<file path="src/rtl/fp_pkg.sv">
// Shared types and helpers for the single-precision add/subtract sequencer.
package fp_pkg;

    localparam int EXP_W = 8;
    localparam int MAN_W = 23;
    localparam int EXT_W = 27;

    localparam logic [31:0]      QNAN    = 32'h7FC00000;
    localparam logic [31:0]      PINF    = 32'h7F800000;
    localparam logic [EXP_W-1:0] EXP_MAX = 8'hFF;

    typedef enum logic [2:0] {
        IDLE,
        ALIGN,
        ADD,
        NORM,
        ROUND,
        DONE
    } state_e;

    typedef struct packed {
        logic             sign;
        logic [EXP_W-1:0] exp;
        logic [MAN_W-1:0] man;
    } fp_t;

    function automatic fp_t fp_unpack(input logic [31:0] w);
        return fp_t'(w);
    endfunction

    function automatic logic [31:0] fp_pack(input logic s, input logic [EXP_W-1:0] e,
                                            input logic [MAN_W-1:0] m);
        return {s, e, m};
    endfunction

    // Hidden bit, fraction, then guard/round/sticky; exp=0 (zero or denormal) reads as 0.
    function automatic logic [EXT_W-1:0] fp_ext_man(input fp_t f);
        return (f.exp == '0) ? '0 : {1'b1, f.man, 3'b000};
    endfunction

endpackage

</file>
<file path="src/rtl/fp_align_sticky.sv">
// Combinational operand compare/swap and right alignment of the smaller operand
// with sticky collection of every bit shifted out.
module fp_align_sticky
    import fp_pkg::*;
(
    input  fp_t              a_i,
    input  fp_t              b_i,
    output logic             sign_x_o,
    output logic             sign_y_o,
    output logic [EXP_W-1:0] exp_x_o,
    output logic [EXT_W-1:0] man_x_o,
    output logic [EXT_W-1:0] man_y_o
);

    logic [EXT_W-1:0] man_a, man_b, man_y_raw, lost_mask;
    logic [EXP_W-1:0] exp_a, exp_b, exp_y, shift;
    logic             swap;

    // Larger magnitude becomes X; Y is shifted under it, lost bits fold into bit 0
    always_comb begin
        man_a     = fp_ext_man(a_i);
        man_b     = fp_ext_man(b_i);
        exp_a     = a_i.exp;
        exp_b     = b_i.exp;
        swap      = {exp_b, man_b} > {exp_a, man_a};
        sign_x_o  = swap ? b_i.sign : a_i.sign;
        sign_y_o  = swap ? a_i.sign : b_i.sign;
        exp_x_o   = swap ? exp_b : exp_a;
        exp_y     = swap ? exp_a : exp_b;
        man_x_o   = swap ? man_b : man_a;
        man_y_raw = swap ? man_a : man_b;
        shift     = exp_x_o - exp_y;
        lost_mask = '0;
        man_y_o   = '0;
        if (shift >= 8'(EXT_W)) begin
            man_y_o[0] = |man_y_raw;
        end else begin
            lost_mask  = (EXT_W'(1) << shift) - EXT_W'(1);
            man_y_o    = man_y_raw >> shift;
            man_y_o[0] = man_y_o[0] | (|(man_y_raw & lost_mask));
        end
    end

endmodule

</file>
<file path="src/rtl/fp_add_seq.sv">
// Multi-cycle IEEE-754 single-precision add/subtract sequencer.
// Rounding: truncation by default; define FP_ADD_RNE_EN for round-to-nearest-even.
//
//   state | meaning
//   IDLE  | waiting for an operand pair, in_ready=1
//   ALIGN | compare/swap/align operands, detect NaN/Inf specials
//   ADD   | mantissa add/subtract; specials and exact zero exit to DONE
//   NORM  | left-normalize one bit per cycle, flush on underflow
//   ROUND | round, detect overflow, pack result
//   DONE  | result/flags held until out_ready
module fp_add_seq
    import fp_pkg::*;
(
    input  logic        clk,
    input  logic        rst,
    input  logic        in_valid,
    output logic        in_ready,
    input  logic [31:0] a,
    input  logic [31:0] b,
    input  logic        op,
    output logic        out_valid,
    input  logic        out_ready,
    output logic [31:0] result,
    output logic [2:0]  flags,
    output logic        busy
);

    state_e           state_q, state_d;
    fp_t              a_q, a_d, b_q, b_d;
    logic [EXP_W:0]   exp_q, exp_d;
    logic [EXT_W-1:0] man_q, man_d, man_y_q, man_y_d;
    logic             sign_q, sign_d, sub_q, sub_d, spec_q, spec_d;
    logic [31:0]      result_q, result_d;
    logic [2:0]       flags_q, flags_d;

    logic             al_sign_x, al_sign_y;
    logic [EXP_W-1:0] al_exp_x;
    logic [EXT_W-1:0] al_man_x, al_man_y;

    logic             a_nan, b_nan, a_snan, b_snan, a_inf, b_inf;
    logic [EXT_W:0]   sum;
    logic [EXT_W-1:0] diff;
    logic             rnd_up, rnd_inexact;
    logic [MAN_W+1:0] rnd_sum;
    logic [EXP_W:0]   rnd_exp;
    logic [MAN_W-1:0] rnd_man;

    fp_align_sticky u_align (
        .a_i      (a_q),
        .b_i      (b_q),
        .sign_x_o (al_sign_x),
        .sign_y_o (al_sign_y),
        .exp_x_o  (al_exp_x),
        .man_x_o  (al_man_x),
        .man_y_o  (al_man_y)
    );

    // Next-state and datapath updates for every FSM state
    always_comb begin
        state_d  = state_q;
        a_d      = a_q;
        b_d      = b_q;
        exp_d    = exp_q;
        man_d    = man_q;
        man_y_d  = man_y_q;
        sign_d   = sign_q;
        sub_d    = sub_q;
        spec_d   = spec_q;
        result_d = result_q;
        flags_d  = flags_q;

        a_nan  = (a_q.exp == EXP_MAX) && (a_q.man != '0);
        b_nan  = (b_q.exp == EXP_MAX) && (b_q.man != '0);
        a_snan = a_nan && !a_q.man[MAN_W-1];
        b_snan = b_nan && !b_q.man[MAN_W-1];
        a_inf  = (a_q.exp == EXP_MAX) && (a_q.man == '0);
        b_inf  = (b_q.exp == EXP_MAX) && (b_q.man == '0);

        sum  = {1'b0, man_q} + {1'b0, man_y_q};
        diff = man_q - man_y_q;

        rnd_inexact = |man_q[2:0];
`ifdef FP_ADD_RNE_EN
        rnd_up = man_q[2] & (man_q[1] | man_q[0] | man_q[3]);
`else
        rnd_up = 1'b0;
`endif
        rnd_sum = {1'b0, man_q[EXT_W-1:3]} + (MAN_W+2)'(rnd_up);
        rnd_exp = exp_q + (EXP_W+1)'(rnd_sum[MAN_W+1]);
        rnd_man = rnd_sum[MAN_W+1] ? rnd_sum[MAN_W:1] : rnd_sum[MAN_W-1:0];

        unique case (state_q)
            IDLE: begin
                if (in_valid) begin
                    a_d     = fp_unpack(a);
                    b_d     = fp_unpack({b[31] ^ op, b[30:0]});
                    flags_d = '0;
                    spec_d  = 1'b0;
                    state_d = ALIGN;
                end
            end
            ALIGN: begin
                exp_d   = {1'b0, al_exp_x};
                man_d   = al_man_x;
                man_y_d = al_man_y;
                sign_d  = al_sign_x;
                sub_d   = al_sign_x ^ al_sign_y;
                if (a_nan || b_nan) begin
                    result_d   = QNAN;
                    flags_d[2] = a_snan | b_snan;
                    spec_d     = 1'b1;
                end else if (a_inf && b_inf && (a_q.sign != b_q.sign)) begin
                    result_d   = QNAN;
                    flags_d[2] = 1'b1;
                    spec_d     = 1'b1;
                end else if (a_inf) begin
                    result_d = {a_q.sign, PINF[30:0]};
                    spec_d   = 1'b1;
                end else if (b_inf) begin
                    result_d = {b_q.sign, PINF[30:0]};
                    spec_d   = 1'b1;
                end
                state_d = ADD;
            end
            ADD: begin
                // Specials leave through here so they share the exact-zero latency
                if (spec_q) begin
                    state_d = DONE;
                end else if (!sub_q) begin
                    if (sum[EXT_W]) begin
                        man_d = {sum[EXT_W:2], sum[1] | sum[0]};
                        exp_d = exp_q + 9'd1;
                    end else begin
                        man_d = sum[EXT_W-1:0];
                    end
                    state_d = NORM;
                end else if (diff == '0) begin
                    result_d = '0;
                    state_d  = DONE;
                end else begin
                    man_d   = diff;
                    state_d = NORM;
                end
            end
            NORM: begin
                if (man_q[EXT_W-1]) begin
                    state_d = ROUND;
                end else if (exp_q <= 9'd1) begin
                    // Result below the normal range (or a true zero sum): signed zero
                    result_d   = {sign_q, 31'd0};
                    flags_d[0] = flags_q[0] | (|man_q);
                    state_d    = DONE;
                end else begin
                    man_d = man_q << 1;
                    exp_d = exp_q - 9'd1;
                end
            end
            ROUND: begin
                if (rnd_exp >= 9'd255) begin
                    result_d   = {sign_q, PINF[30:0]};
                    flags_d[1] = 1'b1;
                    flags_d[0] = 1'b1;
                end else begin
                    result_d   = fp_pack(sign_q, rnd_exp[EXP_W-1:0], rnd_man);
                    flags_d[0] = flags_q[0] | rnd_inexact;
                end
                state_d = DONE;
            end
            DONE: begin
                if (out_ready) state_d = IDLE;
            end
            default: state_d = IDLE;
        endcase
    end

    // State and datapath registers; reset discards any operation in flight
    always_ff @(posedge clk) begin
        if (rst) begin
            state_q  <= IDLE;
            a_q      <= '0;
            b_q      <= '0;
            exp_q    <= '0;
            man_q    <= '0;
            man_y_q  <= '0;
            sign_q   <= 1'b0;
            sub_q    <= 1'b0;
            spec_q   <= 1'b0;
            result_q <= '0;
            flags_q  <= '0;
        end else begin
            state_q  <= state_d;
            a_q      <= a_d;
            b_q      <= b_d;
            exp_q    <= exp_d;
            man_q    <= man_d;
            man_y_q  <= man_y_d;
            sign_q   <= sign_d;
            sub_q    <= sub_d;
            spec_q   <= spec_d;
            result_q <= result_d;
            flags_q  <= flags_d;
        end
    end

    assign in_ready  = (state_q == IDLE);
    assign out_valid = (state_q == DONE);
    assign busy      = (state_q != IDLE);
    assign result    = result_q;
    assign flags     = flags_q;

endmodule

</file>
<file path="config.mk">
export PLATFORM = ihp-sg13g2
export DESIGN_NAME = fp_add_seq
export DESIGN_NICKNAME = d
export VERILOG_FILES = /design/src/rtl/fp_pkg.sv /design/src/rtl/fp_align_sticky.sv /design/src/rtl/fp_add_seq.sv
export SDC_FILE = /design/constraint.sdc
export NUM_CORES = 1
export LEC_CHECK = 0
export ABC_AREA = 1
export BUFFER_PORTS_ARGS = -buffer_cell sg13g2_buf_2
export CAP_MARGIN = 30
export CORE_ASPECT_RATIO = 0.75
export CORE_MARGIN = 22
export CORE_UTILIZATION = 65
export DETAILED_ROUTE_END_ITERATION = 12
export PLACE_DENSITY = 0.88
export SYNTH_ARGS = -nofsm -noshare
export SYNTH_HDL_FRONTEND = slang
export SYNTH_SLANG_ARGS = --single-unit
export TNS_END_PERCENT = 5
</file>
<file path="constraint.sdc">
create_clock -name clk -period 8 [get_ports clk]
set_input_delay 1.2 -clock clk [delete_from_list [all_inputs] [get_ports clk]]
set_output_delay 1.2 -clock clk [all_outputs]
set_load 0.03 [all_outputs]
</file>
# Word level (Yosys, flattened, before mapping)
# Index checks and enable logic that the tools add are counted.
word_totals:
  register_bits: 168
  output_inout_bits: 38
classes:
  add_sub_neg: 6
  n_lt_le_gt_ge: 4
  n_eq_ne: 23
  n_shift: 2
  muxes: 58
  bitwise_logic: 8
  reduce_logical: 39
ops:
  columns: ["operator", "count"]
  rows:
  - ["32-bit 2-to-1 mux", 9]
  - ["27-bit 2-to-1 mux", 10]
  - ["32-bit case mux with 4 select lines", 1]
  - ["27-bit case mux with 3 select lines", 1]
  - ["27-bit OR reduction", 3]
  - ["23-bit logical NOT", 2]
  - ["23-bit nonzero test", 2]
  - ["9-bit 2-to-1 mux", 5]
  - ["35-bit > comparator", 1]
  - ["31-bit 2-to-1 mux", 1]
  - ["27-bit by 27-bit adder with 28-bit output", 1]
  - ["27-bit bitwise AND", 1]
  - ["27-bit logical NOT", 1]
  - ["9-bit case mux with 3 select lines", 1]
  - ["1-bit by 8-bit left shift with 27-bit output (first input constant)", 1]
  - ["27-bit by 8-bit right shift with 27-bit output", 1]
  - ["27-bit by 2-bit subtractor with 27-bit output (second input constant)", 1]
  - ["27-bit subtractor", 1]
  - ["26-bit 2-to-1 mux", 1]
  - ["3-bit 2-to-1 mux", 8]
  - ["2-bit != test (second input constant)", 10]
  - ["3-bit case mux with 6 select lines", 1]
  - ["8-bit equality test (second input constant)", 2]
  - ["8-bit logical NOT", 2]
  - ["other kinds (33)", 73]

# Logic depth before layout (Yosys ltp)
# Gate-level depths: netlist of run 1.
depth:
  ltp_word: 11
  ltp_mapped: 58
  ltp_nobuf: 53

# By module
# From an unflattened synthesis of run 1, not the netlist that was laid out.
hier_totals:
  cells_unflattened: 2324
  hier_area_um2: 26629.9
by_module_without_submodules:
  columns: ["module", "instances", "cells_each", "area_each_um2"]
  rows:
  - ["fp_add_seq", 1, 1589, 20309.8]
  - ["fp_align_sticky", 1, 735, 6320.1]

# Least setup slack after synthesis of run 1
# No wires, ideal clock.
synth_path:
  path_type: "register to register"
  startpoint: "register man_q[1]"
  endpoint: "register exp_q[7]"
  setup_time_ns: 0.120
  t_arrival_ns: 3.273
  required_time_ns: 7.880
  setup_slack_ns: 4.607
  stages_incl_launch_ff: 58
  path_buffers: 5
  synth_period_minus_slack_ns: 3.393
  path_cell_list: "dfrbpq_1 -> buf_16 -> xor2_1 -> nand2_1 -> o21ai_1 -> nand2_2 -> o21ai_1 -> nand2_1 -> nand2_2 -> nand2_2 -> nand2_2 -> nand2_1 -> nand2_2 -> nand2_2 -> nand2_2 -> nand2_1 -> nand2_2 -> nand2_2 -> [... 22 more ...] -> nand2_2 -> nand3_1 -> nand2_2 -> nand2_2 -> nand2_2 -> nand2_2 -> nand2_2 -> nand2_2 -> nand2_2 -> buf_8 -> nand2_2 -> buf_8 -> nand2_2 -> buf_8 -> and2_2 -> buf_4 -> nor2_2 -> nor2_1"
synth_between:
  elab_chain_len: 3
synth_lines:
  columns: ["element", "line_no", "text"]
  rows:
  - ["start, declared", "fp_add_seq.sv:31", "logic [EXT_W-1:0] man_q, man_d, man_y_q, man_y_d;"]
  - ["start signal, assigned", "fp_add_seq.sv:195", "man_q <= man_d;"]
  - ["27-bit by 27-bit adder with 28-bit output", "fp_add_seq.sv:79", "sum = {1'b0, man_q} + {1'b0, man_y_q};"]
  - ["2-bit != test (no source line)", null, null]
  - ["6-bit AND reduction (no source line)", null, null]
  - ["end signal, assigned", "fp_add_seq.sv:194", "exp_q <= exp_d;"]
  - ["end, declared", "fp_add_seq.sv:30", "logic [EXP_W:0] exp_q, exp_d;"]
# Every way passes these cells.
# A chain may end at the register's enable or synchronous reset.

# Worst setup path in the final report of run 1
layout_path:
  startpoint: "register b_q[28] (netlist bit)"
  endpoint: "register man_y_q[1]"
layout_between:
  elab_chain_len: 7
  elab_cells_between_ends: 10
  cone_classes: "1 x add/sub; 2 x order compare; 1 x shift; 5 x mux; 1 x reduce/logical"
layout_lines:
  columns: ["element", "line_no", "text"]
  rows:
  - ["start, declared", "fp_add_seq.sv:29", "fp_t a_q, a_d, b_q, b_d;"]
  - ["start signal, assigned", "fp_add_seq.sv:181", "b_q <= '0;"]
  - ["start signal, assigned", "fp_add_seq.sv:193", "b_q <= b_d;"]
  - ["8-bit logical NOT", "fp_pkg.sv:38", "return (f.exp == '0) ? '0 : {1'b1, f.man, 3'b000};"]
  - ["27-bit 2-to-1 mux", "fp_pkg.sv:38", null]
  - ["35-bit > comparator", "fp_align_sticky.sv:25", "swap = {exp_b, man_b} > {exp_a, man_a};"]
  - ["8-bit 2-to-1 mux (on tied branches)", "fp_align_sticky.sv:28, fp_align_sticky.sv:29", null]
  - ["8-bit subtractor", "fp_align_sticky.sv:32", "shift = exp_x_o - exp_y;"]
  - ["27-bit by 8-bit right shift with 27-bit output or 8-bit by 5-bit greater-or-equal comparator with 1-bit output (tied branches)", "fp_align_sticky.sv:39, fp_align_sticky.sv:35", null]
  - ["26-bit 2-to-1 mux (*)", "fp_align_sticky.sv:35", "if (shift >= 8'(EXT_W)) begin"]
  - ["end signal, assigned", "fp_add_seq.sv:196", "man_y_q <= man_y_d;"]
  - ["end, declared", "fp_add_seq.sv:31", null]
# Mark *: on every way between the ends. The rest lies on a longest branch, timed or not.

==> results.md, run 1 <==
* Initial antenna violation count at 0
* Layout Area Growth over Synthesis at 7.751%
* Slowest Stage Delay on Critical Path at 0.24 ns
* Global-route wire length before repair at 98.27 mm
* R2R Setup Slk at 2.98 ns
* Synth top area cells: dfrbpq_1 30%, nand2_1 10%, a21oi_1 7.9%, nor2_1 6.7%, o21ai_1 6.2%
* Global routing's busiest layer: Metal2
* Slew HR at 81.33%
* Row cnt at 46
* Worst Hold Launch: result[28]
* Clock latency at the later pin of the worst-skew pair at 0.37 ns
* Number of tapcells at 0
* Router iterations before antenna repair at 5
* Horiz. Die Dim at 280.3 um
* Hold-fix buffers at CTS at 0
* Final period utilization at 62.76%
* # diodes at 0
* Share of post-route cells with drive strength above 1 at 14.77%
* Buffers on Ports at 106
* Final min period at 5.021 ns
* Final setup fails at 0
* Highest-count cells in the layout ignoring fill and taps: 378 x nand2_1, 251 x nor2_1, 245 x inv_1
* Initial cell density of the core at 66.30%
* Avg WL per Cell at 25.32 um
* DIE HEIGHT at 221.2 um
* DR DRC count at 0
* Distinct cell type count after synthesis at 38
* CTS tree: done
* Sequential Area at 8230 um2
* Crit path max fanout at 8
* Critical-path top delay cell: buf_1
* Total setup buffers inserted after CTS at 0
* Top cell type by total area after synthesis: dfrbpq_1
* Filler instances at 2038
* CTS Sinks at 168
* Post-synth top area share at 30.23%
* Sequential cell area fraction in the yosys report at 30.23%
* # resized after CTS at 0
* Synth Warn # at 1
* Reg2Reg Depth at 42
* Root buffer cell: buf_8
* Worst-Margin Slew at 0.4682 ns
* Worst EP arrival at 5.26 ns
* Overflow left after global routing at 0
* Hold depth at 2
* 1st-iter DRT viols at 1252
* Metal2 GRT Util at 31.03%
* CTS buffer count at 49
* Die area at 62010 um2
* Failing checks: max-fanout violations
* Reg-to-reg critical path startpoint: b_q[28]
* Slew Viols, Final at 0
* Hold Path Sink: result[28]
* Endpoint class of the critical path: flip-flop
* Worst Hold Class: flip-flop to flip-flop
* Setup tns final at 0 ns
* Synthesized area at 27220 um2
* Core Util, Final at 71.43%
* CP Data Required Time at 8.23 ns
* Yosys reg bits at 168
* Metal3 layer usage reported by global route at 22.46%
* Startpoint Class: flip-flop
* Fin nets at 2582
* GR Layer Usage Metal4 at 0.6540%
* Hpwl dp at 51.85 mm
* Max-fanout violation count at 1
* Multi-input logic area at 14890 um2
* RSZ-0062 raised after global routing: no
* Number of hold violations in the final report at 0
* Max-capacitance violation count at 0
* Gpl congestion at 0.5723
* Vias in the first global route at 15000
* Core area at 41060 um2
* Via-to-Cell Ratio at 6.246
* Prevailing post-synth register cell: dfrbpq_1
* Clock Skews at 0.007385 ns
* Vias at 15730
* Fmax at 0.1992 GHz
* Final wirelength at 63.79 mm
* Commonest non-fill, non-tap cell in the layout: nand2_1
* Ports at 107
* Clock Pin Slew Worst Setup and Hold Paths at 0.03 ns
* Syn_area_per_cell at 12.26 um2
* Worst r2r dst: man_y_q[1]
* Pin count of the biggest net entering global routing at 17
* Status: finished, violations left
* H-tree levels at 5
* Post-Syn Instances at 2220
* Total track usage at 13.40%
* Longest Clk Path Bufs at 3
* ANT nets after route at 0
* Worst setup path category: flip-flop to flip-flop
==> cell type report <==
class | count | area share, %
Inverter | 255 | 4.856
Multi-Input combinational cell | 1619 | 50.76
Tie cell | 168 | 4.157
Timing Repair Buffer | 252 | 6.891
Clock inverter | 8 | 0.1485
Clock buffer | 49 | 5.128
Sequential cell | 168 | 28.06
==> logic make-up after synthesis <==
logic type             synth area share [%]
XOR/XNOR                              3.573
AND/OR/NAND/NOR                       31.03
buffers and inverters                 15.04
flip-flops                            30.23
multiplexers                         0.5999
other                               0.02666
AO/OA/AOI/OAI                         19.50
==> cells in the mapped netlist, types with 29 or more instances <==
cell type	instances
nand2_2	114
o21ai_1	186
a21oi_2	34
a22oi_1	45
xnor2_1	49
buf_4	30
nand2_1	378
a221oi_1	29
buf_1	79
nor2_2	33
a21oi_1	236
buf_8	52
dfrbpq_1	168
inv_1	237
nor2_1	251
nand3_1	100
nor2b_1	31
==> worst max path at each step <==
stage,to,start,depth (start not counted),slack (ns)
2_1_floorplan,exp_q[7],man_q[1],57,4.61
3_3_place_gp,man_y_q[1],b_q[28],42,3.56
3_5_place_dp,man_y_q[1],b_q[28],41,3.29
4_1_cts,man_y_q[1],b_q[28],42,3.16
5_1_grt,man_y_q[2],b_q[28],42,2.56
6_report,man_y_q[1],b_q[28],42,2.98
==> routing by layer <==
layer | wire, um | up-vias
Metal5 | 876 | -
Metal4 | 4991 | 63
Metal3 | 28920 | 889
Metal2 | 29000 | 7055
Metal1 | - | 7726
==> registers in the layout, summed over array words and instances (netlist names) <==
name,flops
a_q,32
b_q,32
exp_q,9
flags,3
man_q,27
man_y_q,27
result,32
sign_q,1
spec_q,1
state_q,3
sub_q,1
==> worst max-delay path: cells and delay by family (launching register included) <==
family	cells	cell delay, ns
AOI/OAI and AO/OA	5	0.65
DFF	1	0.22
muxes	1	0.17
and+or+nand+nor	27	2.20
buffers and inverters	9	1.61
==> per-stage QoR <==
step / hold slack [ns] / cells / setup slack (ns) / cell area [um2]
floorplan: 0.2783 / 2387 / 4.607 / 28440
global placement: 0.2751 / 2462 / 3.559 / 27790
detailed placement: 0.2791 / 2462 / 3.292 / 27790
CTS: 0.2875 / 2519 / 3.159 / 29330
global route: 0.3108 / 2519 / 2.559 / 29330
finish: 0.2831 / 2519 / 2.979 / 29330
Power of run 1 is left out: the tool's default activity adds up to more than one toggle a clock period on the data nets, which glitch-free logic cannot reach.
==> run 2, diff against run 1 <==
--- a/config.mk
+++ b/config.mk
@@ -10,9 +10,9 @@
 export CAP_MARGIN = 30
 export CORE_ASPECT_RATIO = 0.75
 export CORE_MARGIN = 22
-export CORE_UTILIZATION = 65
+export CORE_UTILIZATION = 63
 export DETAILED_ROUTE_END_ITERATION = 12
-export PLACE_DENSITY = 0.88
+export PLACE_DENSITY = 0.85
 export SYNTH_ARGS = -nofsm -noshare
 export SYNTH_HDL_FRONTEND = slang
 export SYNTH_SLANG_ARGS = --single-unit
==> constraint.sdc (replaced) <==
create_clock -name clk -period 5 [get_ports clk]
set_input_delay 0.75 -clock clk [delete_from_list [all_inputs] [get_ports clk]]
set_output_delay 0.75 -clock clk [all_outputs]
set_load 0.03 [all_outputs]
==> run 2 against run 1 <==
Net effect: the run still ends with max-fanout violations unresolved; critical path depth shrank 5; setup slack lost 2.6 ns; die area grew 2.6%; sequential share of layout area is essentially flat; worst hold slack gained 0.0017 ns; first-iteration DRC count grew 8.2%; via count is essentially flat; clock-buffer cell count is the same; wire length grew 0.11%; utilization shrank 2.4 points.
==> results.md, run 2 (synthesis gave the netlist of run 1 again) <==
* Status: finished, violations left
* Failing checks: max-fanout violations
* Endpoint class of the critical path: flip-flop
* CP Data Required Time at 5.25 ns
* H-tree levels at 5
* Worst EP arrival at 4.88 ns
* Row cnt at 47
* Clock Skews at 0.01637 ns
* Buffers on Ports at 106
* Highest-count cells in the layout ignoring fill and taps: 378 x nand2_1, 251 x nor2_1, 245 x inv_1
* # diodes at 0
* Cell depth of the worst setup path at 37
* Router iterations before antenna repair at 5
* Clock Pin Slew Worst Setup and Hold Paths at 0.03 ns
* Number of tapcells at 0
* CTS buffer count at 49
* Slew HR at 77.31%
* Worst Hold Class: flip-flop to flip-flop
* Horiz. Die Dim at 284.0 um
* Gpl congestion at 0.5638
* Hpwl dp at 52.51 mm
* Final wirelength at 63.86 mm
* DR WL Metal3 at 29.18 mm
* Crit-path most repeated cell: nor2_1
* Sequential Area at 8230 um2
* Metal4 routed WL at 4.227 mm
* Root buffer cell: buf_8
* Avg WL per Cell at 25.30 um
* Setup tns final at 0 ns
* Number of hold violations in the final report at 0
* Core area at 42550 um2
* Filler instances at 2217
* Fin nets at 2587
* Total track usage at 12.91%
* Slew Viols, Final at 0
* Final min period at 4.627 ns
* Core Util, Final at 69.03%
* Global-route wire length before repair at 98.97 mm
* Reg2Reg Depth at 37
* DIE HEIGHT at 224.0 um
* Via-to-Cell Ratio at 6.227
* Top delay family on crit path: simple AND/OR/NAND/NOR gates
* Worst setup path category: flip-flop to flip-flop
* Non-filler instance count after layout at 2524
* Clock latency at the later pin of the worst-skew pair at 0.38 ns
* Worst-Margin Slew at 0.5690 ns
* Layout Area Growth over Synthesis at 7.898%
* CTS tree: done
* Initial antenna violation count at 0
* Final setup fails at 0
* Max-capacitance violation count at 0
* ANT nets after route at 0
* Slowest Stage Delay on Critical Path at 0.25 ns
* Max-fanout violation count at 1
* DR DRC count at 0
* Crit path max fanout at 8
* Vias in the first global route at 15150
* Die area at 63630 um2
* Final period utilization at 92.53%
* Initial cell density of the core at 63.97%
* CTS Sinks at 168
* Startpoint Class: flip-flop
* Ports at 107
* Commonest non-fill, non-tap cell in the layout: nand2_1
* Critical-path top delay cell: nor4_1
* Hold depth at 2
* Share of post-route cells with drive strength above 1 at 14.82%
* Fmax at 0.2161 GHz
* Buf/Inv on CP at 5
* Cells after DPL at 2467
* Vias at 15720
* Hold-fix buffers at CTS at 0
* Pin count of the biggest net entering global routing at 17
* Metal2 Wirelength at 29.72 mm
* Overflow left after global routing at 0
* Longest Clk Path Bufs at 3
* 1st-iter DRT viols at 1355
* RSZ-0062 raised after global routing: no
* Multi-input logic area at 14890 um2
==> run 2: worst register-to-register path: cells and delay by family (launching register included) <==
kind	cells	stage delay [ns]
AO/OA/AOI/OAI	6	0.66
XOR/XNOR	1	0.17
buffers and inverters	5	0.78
flip-flops	1	0.23
AND/OR/NAND/NOR	25	2.66
==> run 2: cell type report <==
| class | instances | area share (%) |
|---|---|---|
| Clock buffer | 49 | 5.121 |
| Clock inverter | 8 | 0.1482 |
| Inverter | 255 | 4.849 |
| Multi-Input combinational cell | 1619 | 50.70 |
| Sequential cell | 168 | 28.02 |
| Tie cell | 168 | 4.151 |
| Timing Repair Buffer | 257 | 7.017 |
==> run 2: per-layer routing <==
| metal | share of wire, % | global-route usage, % | up-vias |
|---|---|---|---|
| Metal2 | 47 | 30.19 | 7115 |
| Metal3 | 46 | 21.73 | 818 |
| Metal1 | - | - | 7726 |
| Metal4 | 6.6 | 0.2219 | 59 |
| Metal5 | 1.2 | 0.2909 | - |
==> run 2: repair_timing <==
action,4_1_cts,5_1_grt
endpoints found under the setup margin,0,2
gates resized for setup,0,2
setup buffers,0,0
==> run 2: metrics by stage <==
stage	hold WS, ns	setup slack, ns	instance area, um2
3_3_place_gp	0.2765	0.5642	27820
5_1_grt	0.3013	0.05251	29370
3_5_place_dp	0.2804	0.5295	27820
6_report	0.2847	0.3734	29370
2_1_floorplan	0.2783	1.607	28440
4_1_cts	0.2861	0.4273	29370
==> run 2: final timing paths <==
| check | end | from | slack [ns] |
|---|---|---|---|
| worst max-delay path | man_y_q[0] | b_q[28] | 0.37 |
| worst max register to register | man_y_q[0] | b_q[28] | 0.37 |
| worst min register to register | result[25] | result[25] | 0.28 |
| worst min-delay path | result[25] | result[25] | 0.28 |
Power of run 2 is left out for the same reason.
